===== src/rtl/pipe_ctrl_unit.sv =====
// ID-stage control for the pipelined LEGv8 core: opcode decode, branch resolution in ID,
// NZCV register with EX forwarding, load-use stall detection and the ID/EX control register.
module pipe_ctrl_unit #(
    parameter int DATA_W     = 64,
    parameter int XFER_BYTES = 8,
    parameter int COND_EN    = 1
) (
    input  logic              clk,
    input  logic              reset,
    input  logic              id_valid,
    input  logic [10:0]       id_opcode,
    input  logic [4:0]        id_rd,
    input  logic [4:0]        id_rn,
    input  logic [4:0]        id_rm,
    input  logic [DATA_W-1:0] id_da,
    input  logic [3:0]        ex_alu_flags,
    input  logic              flush,
    output logic              stall,
    output logic              br_taken,
    output logic              uncond_br,
    output logic              br_reg,
    output logic              squash_if,
    output logic              ex_valid,
    output logic              ex_regwrite,
    output logic              ex_memread,
    output logic              ex_memwrite,
    output logic              ex_memtoreg,
    output logic              ex_alusrc,
    output logic              ex_flagset,
    output logic              ex_bl,
    output logic              ex_immediate,
    output logic [2:0]        ex_aluop,
    output logic [3:0]        ex_xfer_size,
    output logic [4:0]        ex_rd,
    output logic [3:0]        flags_q
);

    localparam logic [2:0] ALU_PASSB = 3'b000;
    localparam logic [2:0] ALU_ADD   = 3'b010;
    localparam logic [2:0] ALU_SUB   = 3'b011;

    typedef struct packed {
        logic       valid;
        logic       regwrite;
        logic       memread;
        logic       memwrite;
        logic       memtoreg;
        logic       alusrc;
        logic       flagset;
        logic       bl;
        logic       immediate;
        logic [2:0] aluop;
        logic [3:0] xfer;
        logic [4:0] rd;
    } ctrl_t;

    ctrl_t      dec_w;
    ctrl_t      ex_d;
    ctrl_t      ex_q;
    logic       use_rn;
    logic       use_src2;
    logic [4:0] src2;
    logic       is_b;
    logic       is_bl;
    logic       is_br;
    logic       is_cbz;
    logic       is_bcond;
    logic [3:0] eff_flags;
    logic       cond_met;
    logic       taken_raw;
    logic       unused_c_flag;

    always_comb begin
        dec_w    = '0;
        use_rn   = 1'b0;
        use_src2 = 1'b0;
        src2     = id_rm;
        is_b     = 1'b0;
        is_bl    = 1'b0;
        is_br    = 1'b0;
        is_cbz   = 1'b0;
        is_bcond = 1'b0;
        if (id_valid) begin
            casez (id_opcode)
                11'b1001000100?: begin
                    dec_w.valid     = 1'b1;
                    dec_w.regwrite  = (id_rd != 5'd31);
                    dec_w.alusrc    = 1'b1;
                    dec_w.immediate = 1'b1;
                    dec_w.aluop     = ALU_ADD;
                    dec_w.rd        = id_rd;
                    use_rn          = 1'b1;
                end
                11'b10101011000, 11'b11101011000: begin
                    dec_w.valid    = 1'b1;
                    dec_w.regwrite = (id_rd != 5'd31);
                    dec_w.flagset  = 1'b1;
                    dec_w.aluop    = id_opcode[9] ? ALU_SUB : ALU_ADD;
                    dec_w.rd       = id_rd;
                    use_rn         = 1'b1;
                    use_src2       = 1'b1;
                end
                11'b11111000010: begin
                    dec_w.valid    = 1'b1;
                    dec_w.regwrite = (id_rd != 5'd31);
                    dec_w.memread  = 1'b1;
                    dec_w.memtoreg = 1'b1;
                    dec_w.alusrc   = 1'b1;
                    dec_w.aluop    = ALU_ADD;
                    dec_w.xfer     = 4'(XFER_BYTES);
                    dec_w.rd       = id_rd;
                    use_rn         = 1'b1;
                end
                11'b11111000000: begin
                    dec_w.valid    = 1'b1;
                    dec_w.memwrite = 1'b1;
                    dec_w.alusrc   = 1'b1;
                    dec_w.aluop    = ALU_ADD;
                    dec_w.xfer     = 4'(XFER_BYTES);
                    dec_w.rd       = id_rd;
                    use_rn         = 1'b1;
                    use_src2       = 1'b1;
                    src2           = id_rd;
                end
                11'b000101?????: begin
                    dec_w.valid = 1'b1;
                    is_b        = 1'b1;
                end
                11'b100101?????: begin
                    dec_w.valid    = 1'b1;
                    dec_w.bl       = 1'b1;
                    dec_w.regwrite = 1'b1;
                    dec_w.rd       = 5'd30;
                    is_bl          = 1'b1;
                end
                11'b11010110000: begin
                    dec_w.valid = 1'b1;
                    is_br       = 1'b1;
                    use_src2    = 1'b1;
                    src2        = id_rd;
                end
                11'b10110100???: begin
                    dec_w.valid = 1'b1;
                    dec_w.aluop = ALU_PASSB;
                    is_cbz      = 1'b1;
                    use_src2    = 1'b1;
                    src2        = id_rd;
                end
                11'b01010100???: begin
                    dec_w.valid = 1'b1;
                    is_bcond    = 1'b1;
                end
                default: dec_w = '0;
            endcase
        end
    end

    // A load still in EX cannot forward its data in time for a consumer in ID.
    assign stall = id_valid && ex_q.valid && ex_q.memread && (ex_q.rd != 5'd31) &&
                   ((use_rn && (id_rn == ex_q.rd)) || (use_src2 && (src2 == ex_q.rd)));

    assign eff_flags     = (ex_q.valid && ex_q.flagset) ? ex_alu_flags : flags_q;
    assign unused_c_flag = eff_flags[1];

    // eff_flags = {N, Z, C, V}
    always_comb begin
        cond_met = 1'b0;
        if (COND_EN == 0) begin
            cond_met = (eff_flags[3] != eff_flags[0]);
        end else begin
            case (id_rd[3:0])
                4'b0000: cond_met = eff_flags[2];
                4'b0001: cond_met = !eff_flags[2];
                4'b1010: cond_met = (eff_flags[3] == eff_flags[0]);
                4'b1011: cond_met = (eff_flags[3] != eff_flags[0]);
                4'b1100: cond_met = !eff_flags[2] && (eff_flags[3] == eff_flags[0]);
                4'b1101: cond_met = eff_flags[2] || (eff_flags[3] != eff_flags[0]);
                4'b1110: cond_met = 1'b1;
                default: cond_met = 1'b0;
            endcase
        end
    end

    assign taken_raw = is_b || is_bl || (is_cbz && (id_da == '0)) || (is_bcond && cond_met);
    assign br_taken  = taken_raw && !stall;
    assign br_reg    = is_br && !stall;
    assign squash_if = br_taken || br_reg;
    assign uncond_br = is_b || is_bl;

    assign ex_d = (flush || stall) ? '0 : dec_w;

    // The EX instruction completes regardless of stall/flush, so its flags always commit.
    always_ff @(posedge clk or posedge reset) begin
        if (reset) begin
            ex_q    <= '0;
            flags_q <= 4'b0000;
        end else begin
            ex_q <= ex_d;
            if (ex_q.valid && ex_q.flagset) begin
                flags_q <= ex_alu_flags;
            end
        end
    end

    assign ex_valid     = ex_q.valid;
    assign ex_regwrite  = ex_q.regwrite;
    assign ex_memread   = ex_q.memread;
    assign ex_memwrite  = ex_q.memwrite;
    assign ex_memtoreg  = ex_q.memtoreg;
    assign ex_alusrc    = ex_q.alusrc;
    assign ex_flagset   = ex_q.flagset;
    assign ex_bl        = ex_q.bl;
    assign ex_immediate = ex_q.immediate;
    assign ex_aluop     = ex_q.aluop;
    assign ex_xfer_size = ex_q.xfer;
    assign ex_rd        = ex_q.rd;

endmodule


===== config.mk =====
export PLATFORM = asap7
export DESIGN_NAME = pipe_ctrl_unit
export DESIGN_NICKNAME = d
export VERILOG_FILES = /design/src/rtl/pipe_ctrl_unit.sv
export SDC_FILE = /design/constraint.sdc
export NUM_CORES = 1
export LEC_CHECK = 0
export ABC_AREA = 1
export BUFFER_PORTS_ARGS = -buffer_cell BUFx2_ASAP7_75t_R
export CAP_MARGIN = 20
export CORE_MARGIN = 3
export CORE_UTILIZATION = 48
export CORNER = TC
export DETAILED_ROUTE_END_ITERATION = 16
export GPL_ROUTABILITY_DRIVEN = 0
export HOLD_SLACK_MARGIN = 15.0
export PLACE_DENSITY = 0.86
export SYNTH_ARGS = -nofsm -noshare
export SYNTH_HDL_FRONTEND = slang
export SYNTH_SLANG_ARGS = --single-unit

===== constraint.sdc =====
# times in ps, capacitances in fF
create_clock -name clk -period 436 [get_ports clk]
set_clock_uncertainty 15 [all_clocks]
set_input_delay 43.6 -clock clk [delete_from_list [all_inputs] [get_ports clk]]
set_output_delay 43.6 -clock clk [all_outputs]
set_load 2 [all_outputs]

==> reports/qor.yml, run 1 <==
status:
  outcome: "finished with violations"
  violations: "negative setup slack"
sta:
  tightest_slew_ps: 165.3
  fmax_mhz: 2275
  final-setup-viol-count: 1
  rsz0062_at_grt: "true"
  slew_headroom: 0.4833
  holdWs_ps: 16.93
  maxSlewViolCount: 0
  finalCriticalPeriod_ps: 439.5
  hold_viol: 0
  timing.final.ws_setup_ps: -3.494
  fin_setup_tns_ps: -3.494
  timing.final.crit_share: 1.008
critical_path:
  cp.required_ps: 377
  worst_path_dominant_cell_family: "compound AO/OA/AOI/OAI gates"
  crit_buf_inv: 2
  arrival_ps: 381
  cpPeakStageDelay_ps: 69
  endpoint_kind: "primary output"
  cp_max_fo: 6
  crit_chain: "INVx2 > NAND2x2 > NOR2x1 > AO21x1 > XOR2x2 > XOR2x2 > OR3x1 > AO21x1 > OAI21x1 > AOI21x1 > AOI22x1 > BUFx3"
  crit_start: "ex_valid$_DFF_PP0_"
  critPathSlowestCell: "DFFASRHQNx1"
  crit_type: "flop to primary output"
  rr_startpoint: "ex_rd[3]$_DFF_PP0_"
  critPathLaunchType: "flop"
floorplan:
  dieArea_sq_um: 201.2
  die_h_um: 14.19
  num_rows: 29
  die_w_um: 14.19
  io_pins: 128
  core_area_sq_um: 63.85
  initial_core_util: 0.5038
cts:
  cts_root_buffer: "BUFx2"
  clock_sinks: 20
  numCtsBuffers: 3
  tritoncts: "built"
  clk_pin_slew_worst_paths_ps: 33
  insertion_delay_ps: 46
  cts_htree_levels: 1
  clockBufferDepth: 2
layout:
  final_cells: 500
  drive_above_1_share: 0.4389
  design_area_sq_um: 44.89
  diodes: 0
  area_growth_pct: 39.58
  fillers: 381
  nets: 541
grt:
  gr-usage-m2: 0.1050
  m4_usage: 0.03018
  grt_pass1_wl_mm: 1.566
  use_m3: 0.1154
  grtUsageTotal: 0.06252
  grt_max_degree: 21
  top_usage_layer: "M3"
  grt_pass1_vias: 3076
  overflow: 0
placement:
  dpl.hpwl_mm: 1.004
  io_buffers: 123
  dp_slack_ps: 12.21
  dp_cells: 483
  place_area_sq_um: 43.20
yosys:
  synth_xor_area_frac: 0.03989
  synth_area_leaders: "DFFASRHQNx1 24%, NOR2x1 9.8%, NAND2x1 8.4%"
  ys_ff_latch: 20
  synth.distinct_cells: 31
  syn_area_sq_um: 32.16
  synth-seq-area-share: 0.2357
  synth_most_common_cell: "INVx1"
  async_flop_share: 1.000
  synthAdderAreaFrac: 0
  synthSimpleGateAreaFrac: 0.4538
  synth_comb_area_leader: "simple AND/OR/NAND/NOR gates"
  postSynthAreaPerCell_sq_um: 0.1125
  synthTopCellsByCount: "49 x INVx1, 36 x NOR2x1, 31 x NAND2x1, 20 x DFFASRHQNx1, 20 x OR4x1"
  synth_ff_type: "DFFASRHQNx1"
  yosys.area.top_type: "DFFASRHQNx1"
  synth_cells: 286
  netlist.area_leader.share: 0.2357
  synth-compound-area-share: 0.1632
  synth_warnings: 1
power_and_ir_drop:
  switching_share: 0.3754
  p_int_w: 0.00006810
  power_switching_w: 0.00004094
  clockPowerShare: 0.283
  power_density_nw_per_um2: 2430
  leakage_nw: 36.34
  vdd_ir_drop_max_mv: 0.8972
  pwr-share-seq: 0.291
  combPwrFrac: 0.425
routing:
  first_pass_iters: 4
  routed_wl_mm: 1.115
  wl_per_cell_um: 2.230
  drtIter0Drc: 93
  ant_nets: 0
  dr_total_vias: 3180
  vias_per_cell: 6.360
  drc: 0
hold_path:
  hold_path_class: "input port to async pin"
job:
  max_cap_viol_count: 0
[through the flow]
| stage | utilization | power [W] |
|---|---|---|
| 2_1_floorplan | - | 0.00005810 |
| 5_1_grt | 0.7031 | 0.0001131 |
| 6_report | 0.7031 | 0.0001091 |
| 3_5_place_dp | 0.6766 | 0.00007771 |
| 4_1_cts | 0.6915 | 0.0001082 |
| 3_3_place_gp | 0.6766 | 0.00007724 |
[power by group through the flow]
stage | clock (W) | combinational, W | sequential, W
3_3_place_gp | 0 | 0.0000443 | 0.0000329
6_report | 0.0000309 | 0.0000464 | 0.0000318
3_5_place_dp | 0 | 0.0000448 | 0.0000329
5_1_grt | 0.0000326 | 0.0000488 | 0.0000318
4_1_cts | 0.0000309 | 0.0000456 | 0.0000318
2_1_floorplan | 0 | 0.0000253 | 0.0000328
[flip-flops by register name, indices dropped and copies added, names as in the netlist]
| register | flops |
|---|---|
| ex_alusrc | 1 |
| ex_immediate | 1 |
| ex_valid | 1 |
| ex_rd | 5 |
| ex_flagset | 1 |
| ex_aluop | 2 |
| ex_xfer_size | 1 |
| ex_memwrite | 1 |
| flags_q | 4 |
| ex_regwrite | 1 |
| ex_memread | 1 |
| ex_bl | 1 |
[final timing paths]
path / depth (start not counted) / slack, ps / end
worst max-delay path: 12 / -3 / squash_if
worst min-delay path: 2 / 17 / ex_bl$_DFF_PP0_
worst max register to register: 7 / 110 / ex_regwrite$_DFF_PP0_
worst min register to register: 2 / 54 / flags_q[1]$_DFFE_PP0P_
max in group asynchronous: 2 / 359 / flags_q[0]$_DFF_PP0_
min in group clk: 4 / 17 / flags_q[3]$_DFF_PP0_
[cell usage in the layout (no fill, tap or decap), types with 3 or more instances in the layout]
cell	instances
AND4x1	3
OR5x1	6
AND2x4	3
NAND2x2	7
INVx1	48
OA21x2	4
DFFASRHQNx1	20
AOI21x1	17
NOR2x2	11
NOR2x1	35
OR3x1	7
INVx2	5
TIELOx1	4
TIEHIx1	20
AND5x1	3
OAI21x1	17
BUFx2	128
NAND2x1	30
OR4x1	20
AO21x1	7
AND2x2	7
BUFx3	14
XOR2x2	8
AND3x1	8
[cells by family (layout without fill, tap and decap cells)]
group,Yosys count,after routing
xor+xnor,8,8
other cells,2,24
flops,20,20
simple gates,145,145
buf+inv,64,198
compound gates,47,47
[area by class of cell]
cell class	count	area, sq um	share of cell area
inverters	55	2.537	0.05651
multi-input cells	200	21.30	0.4745
flip-flops and latches	20	7.582	0.1689
clock buffers	4	0.3937	0.008769
repair buffers	139	10.34	0.2303
tie cells	24	1.050	0.02338
well taps	58	1.691	0.03767
[worst reg2reg max path, stage delays in order, from the launching register on]
cell and delay [ps]:
DFFASRHQNx1 91, INVx1 25, AND5x1 45, OR4x1 19
INVx1 20, AOI21x1 27, NAND2x2 39, AOI21x1 27
[layer usage]
metal / wire length (um) / vias to the layer above
M1: - / 1219
M2: 297 / 1541
M3: 465 / 262
M4: 145 / 142
M5: 205 / 8
M6: 0 / 8
M7: 0 / -
[timing repair]
action                                  in CTS  in global routing
endpoints found under the setup margin       2                  3
hold buffers                                 4                  0
pin swaps                                    1                  6
cloned                                       0                  0
resized for setup                            3                  3
setup buffers                                2                  7
endpoints found under the hold margin        4                  0
(Power assumes the default switching activity.)
==> run 2: changes to the inputs <==
==> config.mk (replaced) <==
export PLATFORM = asap7
export DESIGN_NAME = pipe_ctrl_unit
export DESIGN_NICKNAME = d
export VERILOG_FILES = /design/src/rtl/pipe_ctrl_unit.sv
export SDC_FILE = /design/constraint.sdc
export NUM_CORES = 1
export LEC_CHECK = 0
export BUFFER_PORTS_ARGS = -buffer_cell BUFx2_ASAP7_75t_R
export CAP_MARGIN = 20
export CELL_PAD_IN_SITES_DETAIL_PLACEMENT = 1
export CELL_PAD_IN_SITES_GLOBAL_PLACEMENT = 1
export CORE_MARGIN = 3
export CORE_UTILIZATION = 33
export CORNER = TC
export DETAILED_ROUTE_END_ITERATION = 16
export GPL_ROUTABILITY_DRIVEN = 0
export HOLD_SLACK_MARGIN = 15.0
export PLACE_DENSITY = 0.85
export SYNTH_ARGS = -nofsm -noshare
export SYNTH_HDL_FRONTEND = slang
export SYNTH_SLANG_ARGS = --single-unit
==> run 2 against run 1 <==
Effect of this change:
- the run now ends clean
- sequential share of layout area rose by 0.57 points
- synthesized cell count fell by 11%
- register-to-register slack got worse by 21 ps
- maximum frequency rose by 1.1%
- global-route usage fell by 0.59 points
- via count fell by 1.9%
- combinational power fell by 16%
- sequential power fell by 7.9%
- critical endpoint unchanged
==> reports/qor.yml, run 2 <==
grt:
  grt_pass1_wl_mm: 1.655  # +5.7%
  grt_max_degree: 21  # unchanged
  grtUsageTotal: 0.05659  # -0.005930
  overflow: 0  # unchanged
  grt_pass1_vias: 3103  # +0.88%
critical_path:
  worst_path_dominant_cell_family: "compound AO/OA/AOI/OAI gates"
  cp.required_ps: 377  # about the same
  critPathLaunchType: "flop"
  crit_buf_inv: 2  # unchanged
  cp_max_fo: 5  # -1
  crit_chain: "BUFx3 > OAI21x1 > OA21x2 > XOR2x2 > OA211x2 > OA21x2 > OA211x2 > OR3x1 > OA21x2 > BUFx6f"
  cpPeakStageDelay_ps: 65  # -4 ps
  crit_type: "flop to primary output"
  endpoint_kind: "primary output"
  worst_path_most_repeated_cell: "OA21x2"
  r2r_setup_slack_ps: 89  # -21 ps
  critPathSlowestCell: "DFFASRHQNx1"
  arrival_ps: 376  # -5 ps
placement:
  place_area_sq_um: 41.42  # -4.1%
  io_buffers: 123  # unchanged
  dp_cells: 469  # -2.9%
  dpl.hpwl_mm: 1.081  # +7.7%
job:
  max_cap_viol_count: 0  # unchanged
yosys:
  synth_cells: 254  # -11%
  synth_warnings: 1  # unchanged
  synth_ff_type: "DFFASRHQNx1"
  synth_most_common_cell: "INVx1"
  synthTopCellsByCount: "47 x INVx1, 29 x OR4x1, 20 x DFFASRHQNx1, 18 x OA21x2, 15 x BUFx2"
  synth.distinct_cells: 34  # +9.7%
  synth-compound-area-share: 0.1974  # +0.03418
  synth_comb_area_leader: "simple AND/OR/NAND/NOR gates"
  netlist.area_leader.share: 0.2625  # +0.02677
  synth_xor_area_frac: 0.03332  # -0.006575
  syn_area_sq_um: 28.88  # -10%
  yosys.area.top_type: "DFFASRHQNx1"
  async_flop_share: 1.000  # unchanged
  ys_ff_latch: 20  # unchanged
  postSynthAreaPerCell_sq_um: 0.1137  # +1.1%
  synthAdderAreaFrac: 0  # unchanged
  synth-seq-area-share: 0.2625  # +0.02677
  synth_area_leaders: "DFFASRHQNx1 26%, OR4x1 10%, INVx1 7.1%"
  synthSimpleGateAreaFrac: 0.3927  # -0.06103
sta:
  slew_headroom: 0.4849  # +0.001521
  maxSlewViolCount: 0  # unchanged
  final-setup-viol-count: 0  # -1
  timing.final.crit_share: 0.9968  # -0.01117
  tightest_slew_ps: 164.8  # -0.4865 ps
  finalCriticalPeriod_ps: 434.6  # -4.868 ps
  fmax_mhz: 2301  # +1.1%
  rsz0062_at_grt: "true"
  hold_viol: 0  # unchanged
routing:
  m2_length_um: 346  # +16%
  vias_per_cell: 6.407  # +0.73%
  dr_wl_m3_um: 462  # -0.65%
  ant_nets: 0  # unchanged
  drc: 0  # unchanged
  wl_per_cell_um: 2.435  # +9.2%
  first_pass_iters: 3  # -1
  routed_wl_mm: 1.186  # +6.4%
  drtIter0Drc: 58  # -38%
  route.m4.wl_um: 118  # -19%
  dr_total_vias: 3120  # -1.9%
layout:
  design_area_sq_um: 43.42  # -3.3%
  area_growth_pct: 50.33
  final_cell_mix: "128 x BUFx2, 46 x INVx1, 29 x OR4x1"
  final_common_cell: "BUFx2"
  post-route-util: 0.5247  # -0.1785
  final_cells: 487  # -2.6%
  largest_register_ffs: 5  # unchanged
  drive_above_1_share: 0.5202  # +0.08128
  nets: 520  # -3.9%
  diodes: 0  # unchanged
floorplan:
  num_rows: 33  # +14%
  io_pins: 128  # unchanged
  core_area_sq_um: 82.76  # +30%
  die_w_um: 15.36  # +8.2%
  initial_core_util: 0.3490  # -0.1547
  dieArea_sq_um: 235.8  # +17%
  die_h_um: 15.36  # +8.2%
power_and_ir_drop:
  vdd_ir_drop_max_mv: 0.7521  # -16%
  leakage_nw: 38.86  # +6.9%
  p_total_w: 0.00009904  # -9.2%
  power_density_nw_per_um2: 2281  # -6.1%
cts:
  tritoncts: "built"
  cts_root_buffer: "BUFx2"
  insertion_delay_ps: 46  # about the same
  clk_pin_slew_worst_paths_ps: 33  # about the same
  numCtsBuffers: 3  # unchanged
  cts_htree_levels: 1  # unchanged
  clockBufferDepth: 2  # unchanged
  clock_sinks: 20  # unchanged
status:
  outcome: "finished, final reports clean"
hold_path:
  hold_path_class: "input port to async pin"
run 2: power by group:
group	total, W	switching (W)	internal, W
registers	0.0000293	0.000000134	0.0000291
clock network	0.0000307	0.0000159	0.0000148
logic	0.0000391	0.0000184	0.0000207
total	0.0000990	0.0000344	0.0000646
run 2: area by class of cell:
class                           count  area [sq um]
Fill cell                         667         39.34
Clock buffer                        4        0.3937
Tie cell                           24         1.050
Multi-Input combinational cell    169         18.17
Timing Repair Buffer              156         12.17
Inverter                           48         2.129
Tap cell                           66         1.925
Sequential cell                    20         7.582
run 2: kinds of logic (layout without fill, tap and decap cells):
group	Yosys count	after routing
flip-flops	20	20
AND/OR/NAND/NOR	114	114
AO/OA/AOI/OAI	49	49
buffers and inverters	63	208
other	2	24
XOR/XNOR	6	6
run 2: per-stage QoR:
stage	TNS [ps]	hold WS, ps	worst slack [ps]
after floorplan	0	32.94	25.70
after global placement	-6.700	55.72	-5.395
after detailed placement	-16.90	55.89	-9.331
after CTS	0	16.34	0.5850
after global routing	-14.98	18.01	-8.913
final	0	16.09	1.374
run 2: timing repair:
item,CTS,global route
pin swaps,8,14
setup endpoints to repair,4,4
setup buffers,3,2
cloned,0,1
endpoints found under the hold margin,7,1
hold buffers,7,1
resized for setup,4,12
run 2: path summary, 6_finish.rpt:
path,from,end,cells past startpoint
max reg2reg,ex_rd[4]$_DFF_PP0_,ex_flagset$_DFF_PP0_,8
min reg2reg,flags_q[1]$_DFFE_PP0P_,flags_q[1]$_DFFE_PP0P_,2
min,reset,ex_immediate$_DFF_PP0_,2
max in group asynchronous,reset,flags_q[0]$_DFF_PP0_,2
max,ex_valid$_DFF_PP0_,squash_if,10
min in group clk,id_rd[2],ex_rd[2]$_DFF_PP0_,3
run 2: per-layer routing:
layer / track usage / part of all wire / vias up
M6: 0 / 0 / 0
M4: 0.02465 / 0.099 / 113
M5: 0.06622 / 0.22 / 0
M3: 0.09727 / 0.39 / 198
M7: 0 / 0 / -
M2: 0.09513 / 0.29 / 1584
M1: - / - / 1225
==> run 3: changes to the inputs <==
--- a/config.mk
+++ b/config.mk
@@ -15,7 +15,7 @@
 export DETAILED_ROUTE_END_ITERATION = 16
 export GPL_ROUTABILITY_DRIVEN = 0
 export HOLD_SLACK_MARGIN = 15.0
-export PLACE_DENSITY = 0.85
+export PLACE_DENSITY = 0.84
 export SYNTH_ARGS = -nofsm -noshare
 export SYNTH_HDL_FRONTEND = slang
 export SYNTH_SLANG_ARGS = --single-unit
==> run 3 against run 2 <==
Effect of this change:
- sequential power barely moved
- core utilization fell by 0.070 points
- die area unchanged
- sequential cell count unchanged
- critical path type unchanged
- worst setup slack worse by 0.72 ps
- highest routed layer unchanged
- via count up 0.54%
- largest power group unchanged
- final area down 0.13%
- register-to-register slack improved by 18 ps
==> reports/qor.yml, run 3 (same netlist as run 2, synthesis figures left out) <==
critical_path:
  critPathLaunchType: "flop"
  reg2reg_depth: 9  # +1
  cp_max_fo: 4  # -1
  arrival_ps: 377  # about the same
  cpPeakStageDelay_ps: 67  # +2 ps
  worst_path_most_repeated_cell: "OA21x2"
  worst_path_dominant_cell_family: "compound AO/OA/AOI/OAI gates"
  r2r_end: "ex_flagset$_DFF_PP0_"
  cp.required_ps: 377  # about the same
  endpoint_kind: "primary output"
  r2r_setup_slack_ps: 106  # +18 ps
  rr_startpoint: "ex_rd[3]$_DFF_PP0_"
  crit_type: "flop to primary output"
  crit_chain: "BUFx3 > OAI21x1 > OA21x2 > XOR2x2 > OA211x2 > OA21x2 > OA211x2 > OR3x1 > OA21x2 > BUFx6f"
  crit_buf_inv: 2  # unchanged
  critPathSlowestCell: "DFFASRHQNx1"
grt:
  overflow: 0  # unchanged
  grt_pass1_vias: 3176  # +2.4%
  grt_pass1_wl_mm: 1.687  # +1.9%
  grtUsageTotal: 0.05806  # +0.001474
  use_m3: 0.1037  # +0.006400
  m4_usage: 0.02432  # -0.0003377
  grt_max_degree: 21  # unchanged
  gr-usage-m2: 0.09539  # +0.0002596
  top_usage_layer: "M3"
routing:
  drtIter0Drc: 37  # -36%
  vias_per_cell: 6.455  # +0.75%
  drc: 0  # unchanged
  first_pass_iters: 2  # -1
  ant_nets: 0  # unchanged
  wl_per_cell_um: 2.488  # +2.1%
  dr_total_vias: 3137  # +0.54%
  routed_wl_mm: 1.209  # +1.9%
cts:
  clockBufferDepth: 2  # unchanged
  cts_htree_levels: 1  # unchanged
  clock_sinks: 20  # unchanged
  cts_root_buffer: "BUFx2"
  clk_pin_slew_worst_paths_ps: 34  # about the same
  insertion_delay_ps: 47  # about the same
  tritoncts: "built"
  numCtsBuffers: 3  # unchanged
layout:
  area_growth_pct: 50.13
  fillers: 682  # +2.2%
  nets: 519  # -0.19%
  diodes: 0  # unchanged
  drive_above_1_share: 0.5167  # -0.003523
  largest_register_ffs: 5  # unchanged
  final_common_cell: "BUFx2"
  final_cell_mix: "128 x BUFx2, 47 x INVx1, 29 x OR4x1"
  design_area_sq_um: 43.36  # -0.13%
sta:
  rsz0062_at_grt: "true"
  hold_viol: 0  # unchanged
  maxSlewViolCount: 0  # unchanged
  fmax_mhz: 2297  # -0.17%
  timing.final.crit_share: 0.9985  # +0.001650
  tightest_slew_ps: 164.0  # -0.8065 ps
  finalCriticalPeriod_ps: 435.3  # +0.7193 ps
  slew_headroom: 0.4874  # +0.002520
  final-setup-viol-count: 0  # unchanged
power_and_ir_drop:
  power_density_nw_per_um2: 2306  # +1.1%
  leakage_nw: 38.82  # -0.11%
  vdd_ir_drop_max_mv: 0.7562  # +0.55%
  p_total_w: 0.00009998  # +0.94%
floorplan:
  io_pins: 128  # unchanged
  die_h_um: 15.36  # unchanged
  dieArea_sq_um: 235.8  # unchanged
  core_area_sq_um: 82.76  # unchanged
  num_rows: 33  # unchanged
  die_w_um: 15.36  # unchanged
  initial_core_util: 0.3490  # unchanged
status:
  outcome: "finished, final reports clean"
placement:
  dpl.hpwl_mm: 1.094  # +1.1%
  place_area_sq_um: 41.25  # -0.42%
  io_buffers: 123  # unchanged
hold_path:
  hold_path_class: "input port to async pin"
job:
  max_cap_viol_count: 0  # unchanged
==> run 3: cell count changes in the layout (fill, tap and decap cells not counted), sizes merged <==
| cell | change |
|---|---|
| BUF | -1 |
==> run 3: stage by stage <==
stage	hold slack, ps	utilization	setup WS [ps]	setup TNS (ps)	std cells
floorplan	32.94	-	25.70	0	276
global placement	55.00	0.4984	-4.156	-4.586	467
detailed placement	56.46	0.4984	-9.363	-19.50	467
CTS	15.20	0.5164	0.1693	0	483
global route	18.63	0.5240	-8.688	-17.60	486
finish	14.62	0.5240	0.6547	0	486
==> run 3: timing repair <==
action,4_1_cts,5_1_grt
endpoints found under the setup margin,4,4
setup buffers,4,2
pin swaps,10,9
resized for setup,6,13
endpoints found under the hold margin,8,1
hold buffers,8,1
==> run 3: cell type report <==
cell class	count	area, sq um	area share
timing repair buffer	155	12.20	0.2814
inverter	48	2.114	0.04876
sequential	20	7.582	0.1748
multi-input combinational	169	18.09	0.4173
tap	66	1.925	0.04438
clock buffer	4	0.3937	0.009079
tie	24	1.050	0.02421
==> run 3: worst max-delay path by stage <==
stage / startpoint / to / slack, ps / cells after the start
finish: ex_valid$_DFF_PP0_ / squash_if / 0.7 / 10
global route: ex_valid$_DFF_PP0_ / squash_if / -9 / 10
CTS: ex_valid$_DFF_PP0_ / br_taken / 0.2 / 10
detailed placement: id_opcode[0] / br_reg / -9 / 10
global placement: id_opcode[0] / br_reg / -4 / 10
floorplan: id_opcode[0] / br_reg / 26 / 8
==> run 3: report_power, final <==
part           switching, W  internal [W]  leakage, nW   total, W
combinational     0.0000182     0.0000211         35.6  0.0000393
sequential      0.000000137     0.0000291         2.80  0.0000292
clock             0.0000166     0.0000148        0.443  0.0000314
==> run 3: per-layer routing <==
| metal | wire (um) | vias to the layer above | share of wire |
|---|---|---|---|
| M5 | 248 | 0 | 0.21 |
| M4 | 134 | 118 | 0.11 |
| M2 | 344 | 1584 | 0.28 |
| M3 | 482 | 211 | 0.40 |
| M7 | 0 | - | 0 |
| M1 | - | 1224 | - |
| M6 | 0 | 0 | 0 |
==> run 3: worst register-to-register path: cells and delay by family, from the launching register on <==
family | cells | stage delay, ps
AOI/OAI and AO/OA | 3 | 86
buffers and inverters | 3 | 71
DFF | 1 | 85
and+or+nand+nor | 3 | 70
